--- config.mk ---
export PLATFORM = asap7
export DESIGN_NAME = cache_fill_fsm_flat
export DESIGN_NICKNAME = d
export VERILOG_FILES = /design/src/rtl/cache_fill_if.sv /design/src/rtl/cache_fill_fsm.sv /design/src/flat_wrapper.sv
export SDC_FILE = /design/constraint.sdc
export NUM_CORES = 1
export LEC_CHECK = 0
export BUFFER_PORTS_ARGS = -buffer_cell BUFx2_ASAP7_75t_R
export CAP_MARGIN = 20
export CORE_ASPECT_RATIO = 1.25
export CORE_MARGIN = 1.2
export CORE_UTILIZATION = 36
export CORNER = BC
export CTS_BUF_LIST = BUFx8_ASAP7_75t_R
export DETAILED_ROUTE_END_ITERATION = 10
export GPL_ROUTABILITY_DRIVEN = 0
export PLACE_DENSITY = 0.82
export SLEW_MARGIN = 20
export SYNTH_ARGS = -nofsm -noshare
export SYNTH_HDL_FRONTEND = slang
export SYNTH_SLANG_ARGS = --single-unit
export TNS_END_PERCENT = 100
--- constraint.sdc ---
# times in ps, capacitances in fF
create_clock -name clk -period 140 [get_ports clk]
set_input_delay 14 -clock clk [delete_from_list [all_inputs] [get_ports clk]]
set_output_delay 14 -clock clk [all_outputs]
set_load 10 [all_outputs]
--- src/rtl/cache_fill_if.sv ---
// Handshake bundle between the tag-compare / memory side and the cache fill FSM.
// The master drives miss requests and memory returns; the slave is the fill FSM.
interface cache_fill_if #(
  parameter int DATA_W = 16
);
  logic              miss_detected;
  logic [15:0]       miss_address;
  logic [DATA_W-1:0] memory_data;
  logic              memory_data_valid;
  logic              memory_read;
  logic [15:0]       memory_address;
  logic              fsm_busy;
  logic              write_data_array;
  logic [2:0]        word_sel;
  logic [1:0]        set_sel;
  logic [DATA_W-1:0] data_out;
  logic              write_tag_array;

  modport master (
    output miss_detected, miss_address, memory_data, memory_data_valid,
    input  memory_read, memory_address, fsm_busy, write_data_array,
           word_sel, set_sel, data_out, write_tag_array
  );

  modport slave (
    input  miss_detected, miss_address, memory_data, memory_data_valid,
    output memory_read, memory_address, fsm_busy, write_data_array,
           word_sel, set_sel, data_out, write_tag_array
  );
endinterface

--- src/rtl/cache_fill_fsm.sv ---
// Cache block fill controller: on a miss, streams 8 back-to-back word reads to
// memory and writes the in-order responses into the data array, then the tag.
module cache_fill_fsm #(
  parameter int DATA_W      = 16,
  parameter int BLOCK_WORDS = 8
) (
  input logic         clk,
  input logic         rst,
  cache_fill_if.slave bus
);

  localparam logic [0:0] IDLE = 1'b0;
  localparam logic [0:0] FILL = 1'b1;

  localparam logic [3:0] REQ_DONE  = 4'(BLOCK_WORDS);
  localparam logic [2:0] LAST_WORD = 3'(BLOCK_WORDS - 1);

  logic [0:0]  state;
  logic [3:0]  req_cnt;
  logic [2:0]  rcv_cnt;
  logic [15:0] base_addr;

  logic issue;
  logic accept;
  logic last_word;

  // Requests and responses are independent streams; only valid pulses are counted.
  assign issue     = (state == FILL) && (req_cnt != REQ_DONE);
  assign accept    = (state == FILL) && bus.memory_data_valid;
  assign last_word = accept && (rcv_cnt == LAST_WORD);

  always_ff @(posedge clk) begin
    if (rst) begin
      state     <= IDLE;
      req_cnt   <= 4'd0;
      rcv_cnt   <= 3'd0;
      base_addr <= 16'h0000;
    end else begin
      case (state)
        IDLE: begin
          if (bus.miss_detected) begin
            state     <= FILL;
            base_addr <= bus.miss_address & 16'hFFF0;
            req_cnt   <= 4'd0;
            rcv_cnt   <= 3'd0;
          end
        end
        FILL: begin
          if (issue) begin
            req_cnt <= req_cnt + 4'd1;
          end
          if (accept) begin
            rcv_cnt <= rcv_cnt + 3'd1;
          end
          // Final response wins over any in-flight counter update.
          if (last_word) begin
            state   <= IDLE;
            req_cnt <= 4'd0;
            rcv_cnt <= 3'd0;
          end
        end
        default: begin
          state   <= IDLE;
          req_cnt <= 4'd0;
          rcv_cnt <= 3'd0;
        end
      endcase
    end
  end

  // base_addr[3:0] is always zero, so the word offset never carries into [15:4].
  always_comb begin
    bus.memory_read      = 1'b0;
    bus.memory_address   = 16'h0000;
    bus.write_data_array = 1'b0;
    bus.word_sel         = 3'b000;
    bus.data_out         = '0;
    bus.write_tag_array  = 1'b0;
    if (issue) begin
      bus.memory_read    = 1'b1;
      bus.memory_address = base_addr + {12'h000, req_cnt[2:0], 1'b0};
    end
    if (accept) begin
      bus.write_data_array = 1'b1;
      bus.word_sel         = rcv_cnt;
      bus.data_out         = bus.memory_data;
      bus.write_tag_array  = last_word;
    end
  end

  assign bus.fsm_busy = (state == FILL);
  assign bus.set_sel  = base_addr[5:4];

endmodule

--- src/flat_wrapper.sv ---
// flat-port wrapper written by rule: the top's interface ports become plain ports
module cache_fill_fsm_flat 
#(
  parameter int DATA_W      = 16,
  parameter int BLOCK_WORDS = 8
)
  (clk, rst, bus_miss_detected, bus_miss_address, bus_memory_data, bus_memory_data_valid, bus_memory_read, bus_memory_address, bus_fsm_busy, bus_write_data_array, bus_word_sel, bus_set_sel, bus_data_out, bus_write_tag_array);
  cache_fill_if #(.DATA_W(DATA_W)) bus_i ();
  input logic clk;
  input logic rst;
  input wire logic [$bits(bus_i.miss_detected)-1:0] bus_miss_detected;
  input wire logic [$bits(bus_i.miss_address)-1:0] bus_miss_address;
  input wire logic [$bits(bus_i.memory_data)-1:0] bus_memory_data;
  input wire logic [$bits(bus_i.memory_data_valid)-1:0] bus_memory_data_valid;
  output wire logic [$bits(bus_i.memory_read)-1:0] bus_memory_read;
  output wire logic [$bits(bus_i.memory_address)-1:0] bus_memory_address;
  output wire logic [$bits(bus_i.fsm_busy)-1:0] bus_fsm_busy;
  output wire logic [$bits(bus_i.write_data_array)-1:0] bus_write_data_array;
  output wire logic [$bits(bus_i.word_sel)-1:0] bus_word_sel;
  output wire logic [$bits(bus_i.set_sel)-1:0] bus_set_sel;
  output wire logic [$bits(bus_i.data_out)-1:0] bus_data_out;
  output wire logic [$bits(bus_i.write_tag_array)-1:0] bus_write_tag_array;
  assign bus_i.miss_detected = bus_miss_detected;
  assign bus_i.miss_address = bus_miss_address;
  assign bus_i.memory_data = bus_memory_data;
  assign bus_i.memory_data_valid = bus_memory_data_valid;
  assign bus_memory_read = bus_i.memory_read;
  assign bus_memory_address = bus_i.memory_address;
  assign bus_fsm_busy = bus_i.fsm_busy;
  assign bus_write_data_array = bus_i.write_data_array;
  assign bus_word_sel = bus_i.word_sel;
  assign bus_set_sel = bus_i.set_sel;
  assign bus_data_out = bus_i.data_out;
  assign bus_write_tag_array = bus_i.write_tag_array;
  cache_fill_fsm #(.DATA_W(DATA_W), .BLOCK_WORDS(BLOCK_WORDS)) u_core (.clk(clk), .rst(rst), .bus(bus_i));
endmodule
==> impl_metrics.env, run 1 <==
export IMPL_fillers=189
export IMPL_die_x_um=8.38
export IMPL_netlist_instances=136
export IMPL_worstSetupEndpointType="output port"
export IMPL_synth_avg_cell_area_um2=0.118
export IMPL_multi_input_area_um2=10.7
export IMPL_finalSetupViolCount=58
export IMPL_slew_viol_final=0
export IMPL_fmax_mhz=5550
export IMPL_status="complete, but fails checks"
export IMPL_crit_chain="BUFx6f > AO31x2 > BUFx6f > NOR2x2 > BUFx6f"
export IMPL_grt_pass1_vias=1674
export IMPL_cp_max_fo=6
export IMPL_vias_per_cell=5.52
export IMPL_synth_area_um2=16.1
export IMPL_dieArea_um2=82.8
export IMPL_cts_buffers=3
export IMPL_core_area_um2=42.9
export IMPL_wl_per_cell_um=1.68
export IMPL_yosysWarningCount=1
export IMPL_final_common_cell="BUFx2"
export IMPL_initial_core_util_pct=37.5
export IMPL_cts_sinks=20
export IMPL_start_kind="flip-flop"
export IMPL_cts_tree="built"
export IMPL_ys_ff_latch=20
export IMPL_cpMostUsedCell="BUFx6f"
export IMPL_wl_m2_um=165
export IMPL_leakage_uw=0.0230
export IMPL_synthTopCellsByArea="DFFHQNx1, AND3x1, OA211x2"
export IMPL_grt_max_degree=22
export IMPL_arrival_ps=166
export IMPL_n_antenna_cell=0
export IMPL_maxCapViolations=0
export IMPL_clock_latency_ps=34
export IMPL_power_total_uw=689
export IMPL_cp_data_required_time_ps=126
export IMPL_drtIter0Drc=22
export IMPL_final_cell_mix="BUFx2, BUFx6f, BUFx3, DFFHQNx1"
export IMPL_syn2layout_area_growth_pct=92.5
export IMPL_synth_distinct_cells=21
export IMPL_clock_path_buffers=2
export IMPL_wl_m3_um=248
export IMPL_seq_area_frac_synth_pct=36.2
export IMPL_slew_headroom_pct=88.2
export IMPL_power_density_nw_per_um2=22200
export IMPL_vdd_ir_drop_max_mv=14.3
export IMPL_cp_top_family="buffers and inverters"
export IMPL_grt_pass1_wl_um=783
export IMPL_crit_slowest_cell="DFFHQNx1"
export IMPL_fin_ws_ps=-40.0
export IMPL_nNetsFinal=278
export IMPL_place_hpwl_um=355
export IMPL_first_pass_iters=2
export IMPL_yosys_area_top_type_share_pct=36.2
export IMPL_regArea_um2=5.85
export IMPL_grt_usage_pct=7.41
export IMPL_path_class="reg2out"
export IMPL_drtAntennaViolNets=0
export IMPL_vias=1629
export IMPL_tightest_slew_ps=37.8
export IMPL_grt_overflow=0
export IMPL_worst_path_buf_inv=3
export IMPL_cp_slowest_stage_delay_ps=42
export IMPL_fin_crit_ps=180
export IMPL_finalCritPeriodShare_pct=129
export IMPL_m4_length_um=56
export IMPL_die_h_um=9.88
export IMPL_hold_ws_ps=9.61
export IMPL_hold_violations=0
export IMPL_wirelength_um=496
export IMPL_htreeDepth=1
export IMPL_numPortBuffers=71
export IMPL_boundaryPins=77
export IMPL_fin_skew_ps=1.66
export IMPL_synth_nets=172
export IMPL_synth_top_area_cell="DFFHQNx1"
export IMPL_min_path_type="in2reg"
export IMPL_root_buffer="BUFx8"
export IMPL_rsz0062_at_grt="yes"
export IMPL_drive_above_1_share_pct=74.3
export IMPL_path_clk_slew_ps=12
export IMPL_post_route_drc_count=0
export IMPL_rows=27
export IMPL_violations="negative setup slack"
[cell families (layout without fill, tap and decap cells)]
kind of cell    after synthesis  in the layout  synth area share (%)
flops                        20             20                  36.2
simple gates                 63             63                  35.1
compound gates               24             24                  17.8
other cells                   1              1                 0.272
buf+inv                      28            133                  10.6
[worst paths after layout]
| path | to | slack [ps] | depth (start not counted) | from |
|---|---|---|---|---|
| worst min-delay path | u_core.bus.fsm_busy | 10 | 4 | rst |
| worst min register to register | u_core.req_cnt[3] | 61 | 2 | u_core.req_cnt[3] |
| worst max-delay path | bus_memory_address[6] | -40 | 5 | u_core.bus.fsm_busy |
| worst max register to register | u_core.req_cnt[0] | -25 | 7 | u_core.bus.fsm_busy |
[report_power, final]
part,total (µW),leakage [µW],internal [µW],switching (µW)
Sequential,249,0.00328,233,15.8
Combinational,263,0.0192,124,139
Clock,177,0.000506,101,76.0
[state kept, by name, indices dropped and copies added (netlist names)]
| signal | count |
|---|---|
| u_core.base_addr | 12 |
| u_core.req_cnt | 4 |
| u_core.rcv_cnt | 3 |
| u_core.bus.fsm_busy | 1 |
[tightest hold or removal path, cell delays in order]
cell and delay [ps]:
BUFx2 10, BUFx2 12, BUFx2 14, AOI21x1 6
[per-layer routing]
metal  share of wire (%)  GRT usage, %
M5                   5.2          3.67
M2                    33          13.7
M6                     0             0
M3                    50          15.3
M7                     0             0
M4                    11          3.40
[metrics by stage]
step	setup TNS [ps]	util [%]	cell area, µm²	instances	setup WS [ps]
2_1_floorplan	-133	-	18.3	136	-9.81
3_3_place_gp	-198	60.3	25.9	267	-8.29
3_5_place_dp	-202	60.3	25.9	267	-8.38
4_1_cts	-1402	71.3	30.6	292	-38.3
5_1_grt	-1731	72.2	31.0	295	-44.4
6_report	-1508	72.2	31.0	295	-40.0
[Yosys cell counts (all sizes together)]
master  count
TIELO       1
AO31        1
OA21        3
INV        15
AND2        2
DFFHQN     20
AND4        1
OA211      15
OR5         1
AO21        2
AOI21       2
AND5        1
BUF        13
AND3       24
NOR2       15
NAND2      16
AO221       1
OR4         3
[area by class of cell]
class | instances | area share [%]
timing repair buffer | 114 | 37.1
multi-input combinational | 87 | 34.7
sequential | 20 | 18.9
tap | 54 | 5.08
inverter | 15 | 2.21
clock buffer | 3 | 1.69
clock inverter | 1 | 0.235
tie | 1 | 0.141
[what timing repair did]
action | CTS | global route
pin swaps | 8 | 3
cloned | 3 | 0
setup buffers | 6 | 2
hold endpoints to repair | 12 | 2
endpoints found under the setup margin | 49 | 58
hold buffers | 12 | 2
gates resized for setup | 93 | 5
No activity file was read; power rests on OpenSTA's default activity.
==> run 2, diff against run 1 <==
--- a/config.mk
+++ b/config.mk
@@ -8,7 +8,7 @@
 export BUFFER_PORTS_ARGS = -buffer_cell BUFx2_ASAP7_75t_R
 export CAP_MARGIN = 20
 export CORE_ASPECT_RATIO = 1.25
-export CORE_MARGIN = 1.2
+export CORE_MARGIN = 1
 export CORE_UTILIZATION = 36
 export CORNER = BC
 export CTS_BUF_LIST = BUFx8_ASAP7_75t_R
==> impl_metrics.env, run 2 (same netlist as run 1, synthesis figures left out) <==
export IMPL_r2r_end="u_core.req_cnt[3]"
export IMPL_worst_path_buf_inv=3
export IMPL_cts_tree="built"
export IMPL_numPortBuffers=71
export IMPL_maxCapViolations=0
export IMPL_grt_pass1_wl_um=763
export IMPL_slew_headroom_pct=88.9
export IMPL_cp_top_family="buffers and inverters"
export IMPL_root_buffer="BUFx8"
export IMPL_arrival_ps=162
export IMPL_hold_path_end="u_core.base_addr[6]"
export IMPL_path_class="reg2out"
export IMPL_drtAntennaViolNets=0
export IMPL_reg_largest_list="u_core.base_addr x12, u_core.req_cnt x4, u_core.rcv_cnt x3"
export IMPL_tightest_slew_ps=35.6
export IMPL_worstSetupEndpointType="output port"
export IMPL_start_kind="flip-flop"
export IMPL_cts_buffers=3
export IMPL_boundaryPins=77
export IMPL_clock_latency_ps=34
export IMPL_min_from="bus_miss_address[6]"
export IMPL_min_path_type="in2reg"
export IMPL_rr_worst_depth=7
export IMPL_place_hpwl_um=338
export IMPL_nNetsFinal=270
export IMPL_crit_chain="BUFx6f > AO31x2 > BUFx6f > NOR2x2 > BUFx6f"
export IMPL_fin_ws_ps=-36.0
export IMPL_fin_tns_setup_ps=-1426
export IMPL_r2r_start="u_core.bus.fsm_busy"
export IMPL_cp_data_required_time_ps=126
export IMPL_grt_usage_pct=7.86
export IMPL_leakage_uw=0.0219
export IMPL_vias_per_cell=5.69
export IMPL_n_antenna_cell=0
export IMPL_dp_worst_setup_slack_ps=-7.35
export IMPL_clock_path_buffers=2
export IMPL_path_clk_slew_ps=12
export IMPL_rsz0062_at_grt="yes"
export IMPL_final_common_cell="BUFx2"
export IMPL_power_density_nw_per_um2=23300
export IMPL_grt_pass1_vias=1672
export IMPL_top_register="u_core.base_addr"
export IMPL_cpMostUsedCell="BUFx6f"
export IMPL_hold_violations=0
export IMPL_cp_slowest_stage_delay_ps=42
export IMPL_core_area_um2=43.3
export IMPL_grt_overflow=0
export IMPL_wl_per_cell_um=1.67
export IMPL_die_h_um=9.48
export IMPL_fmax_mhz=5680
export IMPL_whs_path_depth=2
export IMPL_dieArea_um2=75.6
export IMPL_largest_reg_flops=12
export IMPL_crit_slowest_cell="DFFHQNx1"
export IMPL_initial_core_util_pct=37.2
export IMPL_syn2layout_area_growth_pct=86.1
export IMPL_slew_viol_final=0
export IMPL_first_pass_iters=4
export IMPL_drtIter0Drc=35
export IMPL_vias=1633
export IMPL_cp_max_fo=5
export IMPL_vdd_ir_drop_max_mv=6.14
export IMPL_reg2reg_slack_ps=-27
export IMPL_fin_skew_ps=0.994
export IMPL_post_route_drc_count=0
export IMPL_die_x_um=7.98
export IMPL_wirelength_um=479
export IMPL_violations="negative setup slack"
export IMPL_drive_above_1_share_pct=73.8
export IMPL_cts_sinks=20
export IMPL_final_cell_mix="BUFx2, BUFx3, BUFx6f, DFFHQNx1"
export IMPL_fin_crit_ps=176
export IMPL_grt_max_degree=22
export IMPL_finalCritPeriodShare_pct=126
export IMPL_htreeDepth=1
export IMPL_rows=27
export IMPL_status="complete, but fails checks"
export IMPL_finalSetupViolCount=58
export IMPL_fillers=209
-- run 2: cell types whose count changed in the layout (fill, tap and decap cells not counted), sizes merged --
cell,previous run,this run
INV,16,15
BUF,117,110
-- run 2: layer usage --
metal	global-route usage (%)	vias to the layer above	routed length, µm
M7	0	-	0
M6	0	0	0
M5	2.38	0	15
M4	4.55	23	55
M3	17.1	101	250
M2	14.0	858	157
M1	-	651	-
-- run 2: timing repair --
action / 4_1_cts / 5_1_grt
endpoints found under the setup margin: 43 / 58
hold buffers: 4 / 5
gates cloned: 3 / 0
pin swaps: 4 / 2
setup buffers: 5 / 0
endpoints found under the hold margin: 3 / 5
gates resized for setup: 84 / 5
-- run 2: how the worst max path moves through the flow --
stage	start	end	slack [ps]	depth (start not counted)
floorplan	u_core.bus.fsm_busy	bus_write_tag_array	-10	3
global placement	u_core.bus.fsm_busy	bus_write_tag_array	-6	4
detailed placement	u_core.bus.fsm_busy	u_core.rcv_cnt[1]	-7	5
CTS	u_core.bus.fsm_busy	bus_memory_address[10]	-36	5
global route	u_core.bus.fsm_busy	bus_memory_address[6]	-41	5
finish	u_core.bus.fsm_busy	bus_memory_address[10]	-36	5
-- run 2: layout make-up --
class | instances | area, µm² | share of cell area (%)
clock buffers | 4 | 0.700 | 2.34
inverters | 15 | 0.671 | 2.24
multi-input cells | 87 | 10.8 | 36.1
flip-flops and latches | 20 | 5.85 | 19.5
well taps | 54 | 1.57 | 5.26
tie cells | 1 | 0.0437 | 0.146
repair buffers | 106 | 10.3 | 34.5
-- run 2: worst reg2reg max path: cells and delay by family, from the launching register on --
kind / cells / stage delay, ps
AOI/OAI and AO/OA: 1 / 16
and+or+nand+nor: 2 / 47
buffers and inverters: 4 / 61
DFF: 1 / 40
-- run 2: where the power goes --
part | internal [µW] | switching [µW] | total [µW]
logic | 111 | 136 | 248
clock network | 129 | 70.9 | 200
registers | 233 | 16.4 | 250
-- run 2: stage by stage --
stage          instances  area, µm²  hold slack (ps)  util [%]  power [µW]
6_report             287       30.0            0.518      69.2         697
5_1_grt              287       30.0         -0.00849      69.2         713
4_1_cts              282       29.3           0.0326      67.7         694
3_5_place_dp         266       25.6             25.0      59.2         462
3_3_place_gp         266       25.6             24.7      59.2         461
2_1_floorplan        136       18.3             8.73         -         411
==> run 3, diff against run 2 <==
==> constraint.sdc (replaced) <==
# times in ps, capacitances in fF
create_clock -name clk -period 140 [get_ports clk]
set_input_delay 7 -clock clk [delete_from_list [all_inputs] [get_ports clk]]
set_output_delay 7 -clock clk [all_outputs]
set_load 10 [all_outputs]
==> impl_metrics.env, run 3 (same netlist as run 1, synthesis figures left out) <==
export IMPL_status="complete, but fails checks"
export IMPL_violations="negative setup slack"
export IMPL_crit_slowest_cell="DFFHQNx1"
export IMPL_numPortBuffers=71
export IMPL_finalSetupViolCount=58
export IMPL_tightest_slew_ps=51.9
export IMPL_design_area_um2=32.7
export IMPL_initial_core_util_pct=37.2
export IMPL_fin_ws_ps=-35.0
export IMPL_drtIter0Drc=43
export IMPL_boundaryPins=77
export IMPL_rsz0062_at_grt="yes"
export IMPL_grt_pass1_wl_um=804
export IMPL_fillers=173
export IMPL_wl_m3_um=267
export IMPL_grt_overflow=0
export IMPL_power_density_nw_per_um2=22300
export IMPL_vias_per_cell=5.65
export IMPL_maxCapViolations=0
export IMPL_leakage_uw=0.0253
export IMPL_drtAntennaViolNets=0
export IMPL_path_class="reg2out"
export IMPL_place_hpwl_um=320
export IMPL_first_pass_iters=4
export IMPL_hold_violations=0
export IMPL_grt_max_degree=22
export IMPL_rows=27
export IMPL_largest_reg_flops=12
export IMPL_cts_tree="built"
export IMPL_whs_path_depth=4
export IMPL_wirelength_um=527
export IMPL_hold_path_end="u_core.bus.fsm_busy"
export IMPL_slew_headroom_pct=83.8
export IMPL_worstSetupEndpointType="output port"
export IMPL_start_kind="flip-flop"
export IMPL_root_buffer="BUFx8"
export IMPL_cts_buffers=3
export IMPL_vias=1689
export IMPL_worst_path_buf_inv=3
export IMPL_wl_m2_um=185
export IMPL_crit_chain="BUFx3 > AO31x2 > BUFx3 > NOR2x2 > BUFx4f"
export IMPL_min_path_type="in2reg"
export IMPL_cp_max_fo=4
export IMPL_grt_pass1_vias=1665
export IMPL_min_from="rst"
export IMPL_wl_per_cell_um=1.76
export IMPL_cpMostUsedCell="BUFx3"
export IMPL_cp_top_family="buffers and inverters"
export IMPL_grt_usage_pct=8.34
export IMPL_cts_sinks=20
export IMPL_htreeDepth=1
export IMPL_multi_input_area_um2=10.7
export IMPL_clock_latency_ps=34
export IMPL_fin_skew_ps=0.789
export IMPL_reg_largest_list="u_core.base_addr x12, u_core.req_cnt x4, u_core.rcv_cnt x3"
export IMPL_clock_path_buffers=2
export IMPL_dieArea_um2=75.6
export IMPL_n_antenna_cell=0
export IMPL_r2r_end="u_core.req_cnt[3]"
export IMPL_r2r_start="u_core.bus.fsm_busy"
export IMPL_fin_crit_ps=175
export IMPL_post_dp_cell_area_um2=24.5
export IMPL_cp_data_required_time_ps=133
export IMPL_final_cell_mix="BUFx6f, BUFx2, DFFHQNx1, BUFx3, OA211x2"
export IMPL_cp_slowest_stage_delay_ps=43
export IMPL_slew_viol_final=0
export IMPL_syn2layout_area_growth_pct=103
export IMPL_die_h_um=9.48
export IMPL_arrival_ps=168
export IMPL_finalCritPeriodShare_pct=125
export IMPL_die_x_um=7.98
export IMPL_rr_worst_depth=7
export IMPL_final_common_cell="BUFx6f"
export IMPL_post_route_drc_count=0
export IMPL_regArea_um2=5.85
export IMPL_core_area_um2=43.3
export IMPL_reg2reg_slack_ps=-25
export IMPL_m4_length_um=58
export IMPL_vdd_ir_drop_max_mv=5.08
export IMPL_path_clk_slew_ps=11
export IMPL_top_register="u_core.base_addr"
export IMPL_fmax_mhz=5720
export IMPL_nNetsFinal=282
export IMPL_dp_worst_setup_slack_ps=-12.6
export IMPL_drive_above_1_share_pct=71.8
## run 3: cell types whose count changed in the layout (fill, tap and decap cells not counted), sizes merged
cell / delta
BUF: +12
## run 3: stage by stage
step | std cells | hold slack [ps] | TNS [ps] | power [µW] | util (%)
after detailed placement | 265 | 17.1 | -296 | 454 | 56.5
after CTS | 293 | 3.68 | -922 | 708 | 72.1
final | 299 | 3.82 | -1334 | 729 | 75.5
after global routing | 299 | 3.64 | -1547 | 743 | 75.5
after floorplan | 136 | 1.73 | -86.4 | 404 | -
after global placement | 265 | 17.1 | -276 | 454 | 56.5
## run 3: worst register-to-register path, delay by kind of cell (launching register included)
family	cells	stage delay, ps
compound gates	1	16
buf+inv	4	60
simple gates	2	41
flops	1	42
## run 3: timing repair
item,in CTS,in global routing
pin swaps,3,11
endpoints found under the hold margin,14,0
hold buffers,14,0
setup endpoints to repair,43,58
cloned,4,0
gates resized for setup,136,21
setup buffers,6,7
## run 3: layer usage
layer | vias up | global-route usage (%) | part of all wire [%]
M5 | 0 | 2.38 | 2.8
M4 | 19 | 4.07 | 11
M6 | 0 | 0 | 0
M2 | 874 | 16.2 | 35
M7 | - | 0 | 0
M1 | 675 | - | -
M3 | 121 | 17.8 | 51
## run 3: cell type report
type	instances	area share, %
Clock buffer	4	2.14
Inverter	15	2.27
Multi-Input combinational cell	87	32.6
Sequential cell	20	17.9
Tap cell	54	4.82
Tie cell	1	0.134
Timing Repair Buffer	118	40.1
## run 3: worst max-delay path by stage
stage                              from                     end  slack (ps)  depth (start not counted)
global route        u_core.bus.fsm_busy   bus_memory_address[8]         -39                          5
global placement    u_core.bus.fsm_busy       u_core.req_cnt[3]         -11                          5
CTS                 u_core.bus.fsm_busy  bus_memory_address[11]         -36                          5
floorplan           u_core.bus.fsm_busy       u_core.req_cnt[0]          -8                          4
finish              u_core.bus.fsm_busy   bus_memory_address[9]         -35                          5
detailed placement  u_core.bus.fsm_busy       u_core.req_cnt[3]         -13                          5
## run 3: power by group
group / leakage [µW] / internal (µW) / switching [µW]
combinational: 0.0214 / 135 / 144
clock: 0.000609 / 129 / 71.7
sequential: 0.00328 / 233 / 16.6
